<file path="src/rtl/rle_pkg.sv">
// Shared definitions for the RLE compressor/decompressor pair: FSM states,
// word geometry and the 16-bit (symbol, count) entry layout.
package rle_pkg;

   localparam int WORD_BYTES = 4;
   localparam int ENTRY_W    = 16;
   localparam int CNT_LSB    = 0;
   localparam int SYM_LSB    = 8;
   localparam int FIELD_W    = 8;

   typedef enum logic [2:0] {
      ST_IDLE   = 3'd0,
      ST_FETCH  = 3'd1,
      ST_WAIT   = 3'd2,
      ST_DECODE = 3'd3,
      ST_WRITE  = 3'd4,
      ST_FINISH = 3'd5,
      ST_FLUSH  = 3'd6
   } rle_state_t;

   function automatic logic [FIELD_W-1:0] entry_sym(input logic [ENTRY_W-1:0] e);
      return e[SYM_LSB +: FIELD_W];
   endfunction

   function automatic logic [FIELD_W-1:0] entry_cnt(input logic [ENTRY_W-1:0] e);
      return e[CNT_LSB +: FIELD_W];
   endfunction

endpackage

</file>
<file path="src/rtl/rle_byte_packer.sv">
// Four-byte little-endian accumulator. Unfilled upper lanes read as zero,
// so a partially filled word can be written out directly as padded data.
module rle_byte_packer
   import rle_pkg::*;
(
   input  logic        clk,
   input  logic        nreset,
   input  logic        push,
   input  logic        push4,
   input  logic        clear,
   input  logic [7:0]  sym,
   output logic        full,
   output logic        empty,
   output logic [2:0]  level,
   output logic [31:0] word
);

   logic [31:0] r_word;
   logic [2:0]  r_level;

   always_ff @(posedge clk or negedge nreset) begin
      if (!nreset) begin
         r_word  <= '0;
         r_level <= '0;
      end else if (clear) begin
         r_word  <= '0;
         r_level <= '0;
      end else if (push4) begin
         r_word  <= {WORD_BYTES{sym}};
         r_level <= 3'(WORD_BYTES);
      end else if (push) begin
         r_word[{r_level[1:0], 3'b000} +: 8] <= sym;
         r_level                             <= r_level + 3'd1;
      end
   end

   assign full  = (r_level == 3'(WORD_BYTES));
   assign empty = (r_level == 3'd0);
   assign level = r_level;
   assign word  = r_word;

endmodule

</file>
<file path="src/rtl/rle_decode.sv">
// Run-length decompressor: reads (symbol, count) entry words from SRAM port A
// and writes expanded bytes back packed four per word. Optional one-cycle word
// fill for long runs is enabled by defining RLE_DEC_WORD_FILL_EN.
module rle_decode
   import rle_pkg::*;
#(
   parameter int ADDR_W = 16
) (
   input  logic              clk,
   input  logic              nreset,
   input  logic              start,
   input  logic [31:0]       rle_addr,
   input  logic [31:0]       rle_size,
   input  logic [31:0]       out_addr,
   output logic [31:0]       out_size,
   output logic              done,
   output logic              port_A_clk,
   output logic [ADDR_W-1:0] port_A_addr,
   output logic              port_A_we,
   output logic [31:0]       port_A_data_in,
   input  logic [31:0]       port_A_data_out,
   output logic [2:0]        dbg_state
);

   // Job protocol: start is a one-cycle request honoured only in IDLE; done is
   // a level that holds in IDLE from job completion until the next accepted start.

   rle_state_t        r_state;
   rle_state_t        w_next;
   logic [ADDR_W-1:0] r_rd_addr;
   logic [ADDR_W-1:0] r_wr_addr;
   logic [31:0]       r_size;
   logic [31:0]       r_consumed;
   logic [15:0]       r_hi_entry;
   logic              r_sel;
   logic [7:0]        r_sym;
   logic [7:0]        r_remain;
   logic [31:0]       r_out_size;
   logic              r_done;

   logic              w_push;
   logic              w_push4;
   logic              w_clear;
   logic              w_load1;
   logic              w_full;
   logic              w_empty;
   logic [2:0]        w_level;
   logic [31:0]       w_word;
   logic              w_fill_en;
   logic              w_unused;

`ifdef RLE_DEC_WORD_FILL_EN
   assign w_fill_en = 1'b1;
`else
   assign w_fill_en = 1'b0;
`endif

   rle_byte_packer u_packer (
      .clk    (clk),
      .nreset (nreset),
      .push   (w_push),
      .push4  (w_push4),
      .clear  (w_clear),
      .sym    (r_sym),
      .full   (w_full),
      .empty  (w_empty),
      .level  (w_level),
      .word   (w_word)
   );

   always_ff @(posedge clk or negedge nreset) begin
      if (!nreset) r_state <= ST_IDLE;
      else         r_state <= w_next;
   end

   always_comb begin
      w_next  = r_state;
      w_push  = 1'b0;
      w_push4 = 1'b0;
      w_clear = 1'b0;
      w_load1 = 1'b0;
      case (r_state)
         ST_IDLE: begin
            if (start) begin
               w_clear = 1'b1;
               w_next  = (rle_size[31:2] != 30'd0) ? ST_FETCH : ST_FLUSH;
            end
         end
         ST_FETCH: w_next = ST_WAIT;
         ST_WAIT:  w_next = ST_DECODE;
         ST_DECODE: begin
            if (r_remain == 8'd0) begin
               if (!r_sel)                     w_load1 = 1'b1;
               else if (r_consumed == r_size) w_next  = ST_FINISH;
               else                            w_next  = ST_FETCH;
            end else if (w_fill_en && w_empty && r_remain >= 8'd4) begin
               w_push4 = 1'b1;
               w_next  = ST_WRITE;
            end else begin
               w_push = 1'b1;
               // The byte pushed now completes the word.
               if (w_level == 3'd3) w_next = ST_WRITE;
            end
         end
         ST_WRITE: begin
            w_clear = 1'b1;
            w_next  = ST_DECODE;
         end
         ST_FINISH: w_next = ST_FLUSH;
         ST_FLUSH:  w_next = ST_IDLE;
         default:   w_next = ST_IDLE;
      endcase
   end

   always_ff @(posedge clk or negedge nreset) begin
      if (!nreset) begin
         r_rd_addr  <= '0;
         r_wr_addr  <= '0;
         r_size     <= '0;
         r_consumed <= '0;
         r_hi_entry <= '0;
         r_sel      <= 1'b0;
         r_sym      <= '0;
         r_remain   <= '0;
         r_out_size <= '0;
         r_done     <= 1'b0;
      end else begin
         case (r_state)
            ST_IDLE: begin
               if (start) begin
                  r_rd_addr  <= rle_addr[ADDR_W-1:0];
                  r_wr_addr  <= out_addr[ADDR_W-1:0];
                  r_size     <= {rle_size[31:2], 2'b00};
                  r_consumed <= '0;
                  r_out_size <= '0;
                  r_done     <= 1'b0;
                  r_sel      <= 1'b0;
                  r_remain   <= '0;
               end
            end
            ST_WAIT: begin
               r_hi_entry <= port_A_data_out[31:16];
               r_sym      <= entry_sym(port_A_data_out[15:0]);
               r_remain   <= entry_cnt(port_A_data_out[15:0]);
               r_sel      <= 1'b0;
               r_rd_addr  <= r_rd_addr + ADDR_W'(WORD_BYTES);
               r_consumed <= r_consumed + 32'(WORD_BYTES);
            end
            ST_DECODE: begin
               if (w_load1) begin
                  r_sel    <= 1'b1;
                  r_sym    <= entry_sym(r_hi_entry);
                  r_remain <= entry_cnt(r_hi_entry);
               end else if (w_push4) begin
                  r_remain   <= r_remain - 8'd4;
                  r_out_size <= r_out_size + 32'd4;
               end else if (w_push) begin
                  r_remain   <= r_remain - 8'd1;
                  r_out_size <= r_out_size + 32'd1;
               end
            end
            ST_WRITE: r_wr_addr <= r_wr_addr + ADDR_W'(WORD_BYTES);
            ST_FLUSH: begin
               r_done <= 1'b1;
               if (!w_empty) r_wr_addr <= r_wr_addr + ADDR_W'(WORD_BYTES);
            end
            default: ;
         endcase
      end
   end

   // Port A is driven combinationally from state so FETCH and WRITE each own
   // the port for exactly their cycle; every other state leaves it at zero.
   always_comb begin
      port_A_we      = (r_state == ST_WRITE) || ((r_state == ST_FLUSH) && !w_empty);
      port_A_addr    = '0;
      port_A_data_in = '0;
      if (r_state == ST_FETCH) begin
         port_A_addr = r_rd_addr;
      end else if (port_A_we) begin
         port_A_addr    = r_wr_addr;
         port_A_data_in = w_word;
      end
   end

   assign port_A_clk = clk;
   assign out_size   = r_out_size;
   assign done       = r_done;
   assign dbg_state  = r_state;
   assign w_unused   = ^{rle_addr, out_addr, rle_size[1:0], w_full};

endmodule

</file>
<file path="config.mk">
export PLATFORM = ihp-sg13g2
export DESIGN_NAME = rle_decode
export DESIGN_NICKNAME = d
export VERILOG_FILES = /design/src/rtl/rle_pkg.sv /design/src/rtl/rle_byte_packer.sv /design/src/rtl/rle_decode.sv
export SDC_FILE = /design/constraint.sdc
export NUM_CORES = 1
export LEC_CHECK = 0
export BUFFER_PORTS_ARGS = -buffer_cell sg13g2_buf_1
export CORE_MARGIN = 22
export CORE_UTILIZATION = 50
export CTS_CLUSTER_SIZE = 4
export DETAILED_ROUTE_END_ITERATION = 12
export PLACE_DENSITY = 0.77
export SKIP_LAST_GASP = 1
export SYNTH_ARGS = -nofsm -noshare
export SYNTH_HDL_FRONTEND = slang
export SYNTH_SLANG_ARGS = --single-unit
</file>
<file path="constraint.sdc">
create_clock -name clk -period 2.55 [get_ports clk]
set_input_delay 0.3825 -clock clk [delete_from_list [all_inputs] [get_ports clk]]
set_output_delay 0.3825 -clock clk [all_outputs]
set_load 0.02 [all_outputs]
</file>
==> results of run 1 <==
==> cells in the final DEF (no fill, tap or decap), types with 6 or more instances in the layout <==
cell      netlist  routed
nor4_1         19      19
or4_1           6       6
or2_1          17      17
a21oi_1        71      71
a22oi_1        40      40
buf_8           2      34
buf_1          72     295
o21ai_1       107     107
nor3_1         22      22
xnor2_1        24      24
nand4_1        41      41
a21o_1         15      15
a221oi_1       22      22
and2_1         59      59
xor2_1         24      24
buf_2          30       6
nor2_1         66      66
inv_1          72      77
nand2_1        58      58
or3_1          10      10
dfrbpq_1      196     196
nand3_1        73      73
mux2_1         55      55
nand2b_1       10      10
buf_16          0      16
and4_1          8       8
==> power by group <==
group          total [W]  switching (W)  internal (W)
logic            0.00313        0.00188       0.00125
clock network    0.00283       0.000956       0.00188
registers        0.00653       0.000718       0.00581
==> cell families after synthesis <==
group / synth area share [%]
simple gates: 20.20
compound gates: 13.56
flops: 50.59
buf+inv: 6.730
mux: 5.258
xor+xnor: 3.671
==> sequential cells by signal, indices dropped and copies added, names as in the netlist, 3 cells and up <==
register	cells
r_rd_addr	16
r_wr_addr	16
r_remain	8
u_packer.word	32
r_sym	8
r_size	30
r_hi_entry	16
r_consumed	30
dbg_state	3
u_packer.level	3
out_size	32
==> per-stage QoR <==
| stage | util, % | hold WS [ns] | area, um2 | setup slack, ns |
|---|---|---|---|---|
| after floorplan | - | 0.2622 | 18980 | 0.8011 |
| after global placement | 54.19 | 0.2662 | 20310 | 0.6871 |
| after detailed placement | 54.19 | 0.2735 | 20310 | 0.6261 |
| after CTS | 58.30 | 0.1454 | 21850 | 0.2855 |
| after global routing | 58.30 | 0.1514 | 21850 | 0.1387 |
| final | 58.30 | 0.1764 | 21850 | 0.3077 |
==> metal layers <==
metal   GRT usage, %  part of all wire [%]
Metal5             0                     0
Metal4        0.2894                   4.4
Metal3         14.38                    43
Metal2         25.02                    53
==> worst max-delay path by stage <==
stage / slack (ns) / depth (start not counted) / start / to
2_1_floorplan: 0.80 / 1 / clk / port_A_clk
3_3_place_gp: 0.69 / 7 / dbg_state[2]$_DFFE_PN0P_ / out_size[30]$_DFFE_PN0P_
3_5_place_dp: 0.63 / 7 / dbg_state[2]$_DFFE_PN0P_ / out_size[28]$_DFFE_PN0P_
4_1_cts: 0.29 / 7 / u_packer.level[0]$_DFFE_PN0P_ / port_A_data_in[4]
5_1_grt: 0.14 / 7 / u_packer.level[0]$_DFFE_PN0P_ / port_A_data_in[4]
6_report: 0.31 / 7 / u_packer.level[0]$_DFFE_PN0P_ / port_A_data_in[4]
==> worst max-delay path: stages (launching register included) <==
cell	delay [ns]
dfrbpq_1	0.23
or2_1	0.20
nor2_1	0.07
nor2_1	0.38
buf_8	0.19
buf_1	0.15
and2_1	0.13
buf_1	0.12
==> final cells by class <==
cell class,count,area [um2]
Fill cell,1989,15630
Multi-Input combinational cell,770,8103
Clock buffer,51,1519
Timing Repair Buffer,300,2205
Sequential cell,196,9602
Clock inverter,5,27.22
Inverter,72,391.9
==> results.cfg, run 1 <==
[cts]
root_buffer = buf_8
cts_max_level = 5
cts_buffers = 49
cts_max_path_buffers = 3
insertion_delay_ns = 0.38
hold_buffers = 0
path_clk_slew_ns = 0.03
cts_tree = built
post-cts-setup-buffers = 0
post_cts_resized = 0

[global_routing]
grt_first_pass_wirelength_um = 64430
grt_pass1_vias = 9194
grt_use_total_pct = 9.620
grt_max_degree = 17
overflow = 0
antenna_found_initial = 0

[floorplan]
core_area_mm2 = 0.03748
n_tap_cell = 0
die_area_mm2 = 0.05705
rows = 51
die-width_um = 238.8
num_io_pins = 217
die_h_um = 238.8
initial_utilization_pct = 50.65

[logic_synthesis]
synth.area.top_cells = dfrbpq_1, mux2_1, o21ai_1
synth.top_cell.area_share_pct = 50.59
syn_area_mm2 = 0.01898
yosys.area.top_type = dfrbpq_1
yosysUniqueCellTypes = 33
synth_flop_cell = dfrbpq_1
synth-seq-area-share_pct = 50.59
synth_seq_cells = 196
synthTopCellsByCount = dfrbpq_1, o21ai_1, nand3_1, buf_1, inv_1
synth_nets = 1276
synthCells = 1145
yosys_warnings = 1
syn_avg_cell_area_um2 = 16.58
yosysMostFrequentCell = dfrbpq_1

[outcome]
outcome = complete, but fails checks
failed_checks = max-fanout violations

[drt]
dr.first_iter.drc_count = 679
wl_metal3_um = 17920
num_vias = 9141
final_antenna_net_count = 0
via_per_inst = 6.557
routed-wl-metal4_um = 1837
drt_first_pass_iters = 5
drc_errors = 0
totalWireLength_um = 42160
drt-metal2-wl_um = 22400
wire_per_inst_um = 30.24

[finish]
fin_cells = 1394
drive_gt1_share_pct = 4.591
nets = 1521
antenna_cells = 0
area_growth_pct = 15.09

[critical_path]
reg2reg_slack_ns = 0.56
r2r-start = dbg_state[2]$_DFFE_PN0P_
cp.required_ns = 2.17
end_kind = output pin
worstSetupPathType = flop to output pin
regToRegEndpoint = out_size[28]$_DFFE_PN0P_
crit_path_max_fanout = 8
critPathLaunchType = flop
critPathArrivalTime_ns = 1.86
reg2reg_depth = 7

[timing]
rsz0062_at_grt = false
final_hold_viol_count = 0
relSlewSlack_pct = 79.48
slew_violations = 0
period_needed_ns = 2.242
fin_skew_ns = 0.01559
drv_fanout = 1
worstMarginPinSlew_ns = 0.5146
fmax_ghz = 0.4460
setup_violations = 0
tns_ns = 0
fin_crit_sh_pct = 87.93

[place]
port_buffers = 182
hpwl_um = 33200
place_inst = 1339
place_congestion = 0.5734

[min_path]
hold_path.class = input pin to flop
min_to = r_wr_addr[1]$_DFFE_PN0P_
hp-start = out_addr[1]
worstHoldPathCells = 3

[pwr]
ir_worst_vdd_v = 0.01132
p_total_w = 0.01249
p_leak_nw = 1103
power_density_mw_per_mm2 = 571.8

[run]
cap_violations = 0
(Power assumes the default switching activity.)
==> run 2: changes to the inputs <==
Settings changed: CORE_ASPECT_RATIO from default to 1.1.
==> results.cfg, run 2 (same netlist as run 1, synthesis figures left out) <==
[timing]
setup_slack_ns = 0.2753
final_hold_viol_count = 0
fmax_ghz = 0.4396
relSlewSlack_pct = 74.37
fin_hold_ws_ns = 0.1774
fin_crit_sh_pct = 89.21
setup_violations = 0
fin_skew_ns = 0.005508
slew_violations = 0
drv_fanout = 1
rsz0062_at_grt = false
tns_ns = 0
worstMarginPinSlew_ns = 0.6425
period_needed_ns = 2.275

[cts]
cts_max_path_buffers = 3
cts_max_level = 5
cts_tree = built
post_cts_resized = 0
path_clk_slew_ns = 0.03
cts_buffers = 49
insertion_delay_ns = 0.37
post-cts-setup-buffers = 0
root_buffer = buf_8
hold_buffers = 0

[place]
place_ws_ns = 0.6501
place_congestion = 0.5443
port_buffers = 182
place_area_mm2 = 0.02030
hpwl_um = 33060
place_inst = 1339

[drt]
drt_first_pass_iters = 5
drc_errors = 0
num_vias = 9150
wire_per_inst_um = 29.70
dr.first_iter.drc_count = 574
via_per_inst = 6.564
totalWireLength_um = 41410
final_antenna_net_count = 0

[pwr]
sw_frac_of_total_pct = 28.24
power_frac_comb_pct = 25.1
intPower_w = 0.008937
p_leak_nw = 1084
power.share.clock_pct = 22.7
ir_worst_vdd_v = 0.008983
power_density_mw_per_mm2 = 570.5
seqPwrFrac_pct = 52.2
switching_power_w = 0.003518

[finish]
fill_cells = 1932
fin_area_mm2 = 0.02183
area_growth_pct = 15.03
mostFrequentLayoutCell = buf_1
antenna_cells = 0
drive_gt1_share_pct = 4.448
fin_cells = 1394
nets = 1521
layout_common_cells = buf_1, dfrbpq_1, o21ai_1

[critical_path]
critPathLaunchType = flop
slowest_stage = nor3_1
r2r-start = dbg_state[1]$_DFFE_PN0P_
worstSetupPathType = flop to output pin
reg2reg_depth = 7
path_cells = inv_1 -> nor3_1 -> buf_1 -> a22oi_1 -> inv_1 -> buf_1
critPathArrivalTime_ns = 1.89
max_stage_delay_ns = 0.54
crit_path_max_fanout = 8
reg2reg_slack_ns = 0.69
endpoint = port_A_addr[7]
cp_num_buf_inv = 4
worstSetupPathDepth = 6
crit_family = buffers and inverters
end_kind = output pin
cp.required_ns = 2.17
regToRegEndpoint = out_size[25]$_DFFE_PN0P_
crit_start = dbg_state[0]$_DFFE_PN0P_

[outcome]
failed_checks = max-fanout violations
outcome = complete, but fails checks

[global_routing]
grt_use_total_pct = 9.635
grt_max_degree = 17
antenna_found_initial = 0
overflow = 0
grt_pass1_vias = 9020
grt_first_pass_wirelength_um = 63550

[floorplan]
die-width_um = 229.8
n_tap_cell = 0
rows = 53
die_h_um = 248.4
initial_utilization_pct = 51.14
die_area_mm2 = 0.05707
num_io_pins = 217
core_area_mm2 = 0.03712

[min_path]
hold_path.class = input pin to flop

[run]
cap_violations = 0
## run 2: worst min-delay path by stage
stage | from | to | slack (ns) | cells past startpoint
floorplan | r_sym[0]$_DFFE_PN0P_ | u_packer.word[0]$_DFFE_PN0P_ | 0.26 | 2
global placement | r_sym[4]$_DFFE_PN0P_ | u_packer.word[4]$_DFFE_PN0P_ | 0.27 | 2
detailed placement | r_sym[0]$_DFFE_PN0P_ | u_packer.word[0]$_DFFE_PN0P_ | 0.27 | 2
CTS | port_A_data_out[23] | r_hi_entry[7]$_DFFE_PN0P_ | 0.17 | 3
global route | port_A_data_out[23] | r_hi_entry[7]$_DFFE_PN0P_ | 0.17 | 3
finish | port_A_data_out[23] | r_hi_entry[7]$_DFFE_PN0P_ | 0.18 | 3
## run 2: metrics by stage
| step | total power, W | util, % |
|---|---|---|
| after floorplan | 0.008621 | - |
| after global placement | 0.009529 | 54.68 |
| after detailed placement | 0.009656 | 54.68 |
| after CTS | 0.01248 | 58.82 |
| after global routing | 0.01308 | 58.82 |
| final | 0.01246 | 58.82 |
## run 2: area by class of cell
type | count | area, um2 | area share (%)
Clock buffer | 51 | 1519 | 6.955
Timing Repair Buffer | 300 | 2192 | 10.04
Clock inverter | 5 | 27.22 | 0.1246
Inverter | 72 | 391.9 | 1.795
Multi-Input combinational cell | 770 | 8103 | 37.11
Sequential cell | 196 | 9602 | 43.98
## run 2: layer usage
| layer | wire, um | global-route usage [%] | up-vias |
|---|---|---|---|
| Metal5 | 56 | 0 | - |
| Metal4 | 2045 | 0.2766 | 6 |
| Metal3 | 17500 | 14.51 | 344 |
| Metal2 | 21800 | 24.84 | 4137 |
| Metal1 | - | - | 4663 |
## run 2: power groups by stage
stage / registers (W) / logic, W / clock network [W]
3_5_place_dp: 0.00654 / 0.00310 / 0.0000161
2_1_floorplan: 0.00628 / 0.00232 / 0.0000161
6_report: 0.00650 / 0.00313 / 0.00283
4_1_cts: 0.00651 / 0.00313 / 0.00285
3_3_place_gp: 0.00650 / 0.00301 / 0.0000161
5_1_grt: 0.00661 / 0.00349 / 0.00298
## run 2: worst min-delay path: stages
cell and delay (ns):
buf_1 0.05, nand2_1 0.04, o21ai_1 0.04
==> run 3: changes to the inputs <==
Clock period 2.55 ns to 2.8 ns, I/O delays scaled along.
==> results.cfg, run 3 (same netlist as run 1, synthesis figures left out) <==
[outcome]
outcome = complete, but fails checks
failed_checks = max-fanout violations

[cts]
cts_tree = built
post-cts-setup-buffers = 0
cts_max_path_buffers = 3
insertion_delay_ns = 0.37
hold_buffers = 0
path_clk_slew_ns = 0.03
cts_max_level = 5
root_buffer = buf_8
post_cts_resized = 0
cts_buffers = 49

[drt]
final_antenna_net_count = 0
num_vias = 9078
totalWireLength_um = 41550
dr.first_iter.drc_count = 522
via_per_inst = 6.531
wire_per_inst_um = 29.89
drt_first_pass_iters = 5
drc_errors = 0

[finish]
layout_common_cells = buf_1, dfrbpq_1, o21ai_1
fill_cells = 1993
nets = 1517
area_growth_pct = 14.85
post-route-util_pct = 58.74
antenna_cells = 0
mostFrequentLayoutCell = buf_1
drive_gt1_share_pct = 4.317
multiInputGateArea_mm2 = 0.008103
seq_area_mm2 = 0.009602

[timing]
slew_violations = 0
tns_ns = 0
final_hold_viol_count = 0
fin_skew_ns = 0.009649
setup_violations = 0
worstMarginPinSlew_ns = 0.5604
period_needed_ns = 2.284
fmax_ghz = 0.4383
rsz0062_at_grt = false
relSlewSlack_pct = 77.65
fin_crit_sh_pct = 81.58
drv_fanout = 1

[floorplan]
num_io_pins = 217
initial_utilization_pct = 51.14
core_area_mm2 = 0.03712
n_tap_cell = 0
rows = 53
die_h_um = 248.4
die_area_mm2 = 0.05707
die-width_um = 229.8

[pwr]
p_leak_nw = 1074
power_density_mw_per_mm2 = 519.5
ir_worst_vdd_v = 0.008599

[global_routing]
grt_first_pass_wirelength_um = 63110
grt_pass1_vias = 8822
antenna_found_initial = 0
overflow = 0
grt_use_total_pct = 9.613
grt_max_degree = 17

[critical_path]
worstSetupPathDepth = 4
cp.required_ns = 2.38
crit_path_max_fanout = 16
critPathArrivalTime_ns = 1.86
slowest_stage = buf_8
cp_num_buf_inv = 4
path_cells = buf_8 -> buf_16 -> buf_8 -> buf_1
cp_common_cell = buf_8
max_stage_delay_ns = 0.15
critPathLaunchType = clock port
reg2reg_depth = 7
crit_family = buffers and inverters
worstSetupPathType = clock port to output pin
end_kind = output pin

[min_path]
worstHoldPathCells = 3
hold_path.class = input pin to flop

[place]
place_congestion = 0.5404
hpwl_um = 33170
port_buffers = 182

[run]
cap_violations = 0
[run 3: changes by cell type in the layout (fill, tap and decap cells not counted)]
cell / before / now
buf_2: 4 / 2
buf_1: 297 / 295
[run 3: metal layers]
metal | global-route usage [%] | share of wire, % | wire [um] | up-vias
Metal3 | 14.04 | 42 | 17350 | 334
Metal5 | 0 | 0.058 | 24 | -
Metal2 | 25.04 | 52 | 21810 | 4077
Metal1 | - | - | - | 4663
Metal4 | 0.5762 | 5.7 | 2370 | 4
[run 3: layout make-up]
| cell class | count | area share [%] |
|---|---|---|
| flip-flops and latches | 196 | 44.04 |
| multi-input cells | 770 | 37.17 |
| inverters | 72 | 1.798 |
| repair buffers | 296 | 9.903 |
| clock buffers | 51 | 6.966 |
| clock inverters | 5 | 0.1248 |
[run 3: per-stage QoR]
| stage | hold WS [ns] | power (W) | setup slack (ns) | cells | area (um2) |
|---|---|---|---|---|---|
| floorplan | 0.2622 | 0.007851 | 0.8886 | 1145 | 18980 |
| global placement | 0.2690 | 0.008679 | 0.8310 | 1335 | 20260 |
| detailed placement | 0.2720 | 0.008778 | 0.7939 | 1335 | 20260 |
| CTS | 0.1998 | 0.01135 | 0.4807 | 1390 | 21800 |
| global route | 0.2039 | 0.01188 | 0.3219 | 1390 | 21800 |
| finish | 0.2186 | 0.01133 | 0.5158 | 1390 | 21800 |
[run 3: worst paths after layout]
kind / start / to / slack (ns)
hold / removal: port_A_data_out[23] / r_hi_entry[7]$_DFFE_PN0P_ / 0.22
setup / recovery: clk / port_A_clk / 0.52
setup reg to reg: dbg_state[2]$_DFFE_PN0P_ / out_size[30]$_DFFE_PN0P_ / 0.75
max in group asynchronous: nreset / u_packer.word[31]$_DFFE_PN0P_ / 1.69
hold reg to reg: r_sym[3]$_DFFE_PN0P_ / u_packer.word[3]$_DFFE_PN0P_ / 0.28
min in group asynchronous: nreset / r_consumed[30]$_DFFE_PN0P_ / 0.43
[run 3: worst reg2reg max path: stages, from the launching register on]
cell      delay [ns]
dfrbpq_1        0.22
buf_1           0.13
nand3b_1        0.34
a21oi_2         0.36
buf_1           0.23
and4_1          0.27
nand4_1         0.20
mux2_1          0.17
[run 3: report_power, final]
| part | total (W) | internal [W] | switching (W) |
|---|---|---|---|
| registers | 0.00592 | 0.00529 | 0.000632 |
| logic | 0.00282 | 0.00113 | 0.00169 |
| clock network | 0.00258 | 0.00171 | 0.000869 |
| total | 0.0113 | 0.00813 | 0.00319 |
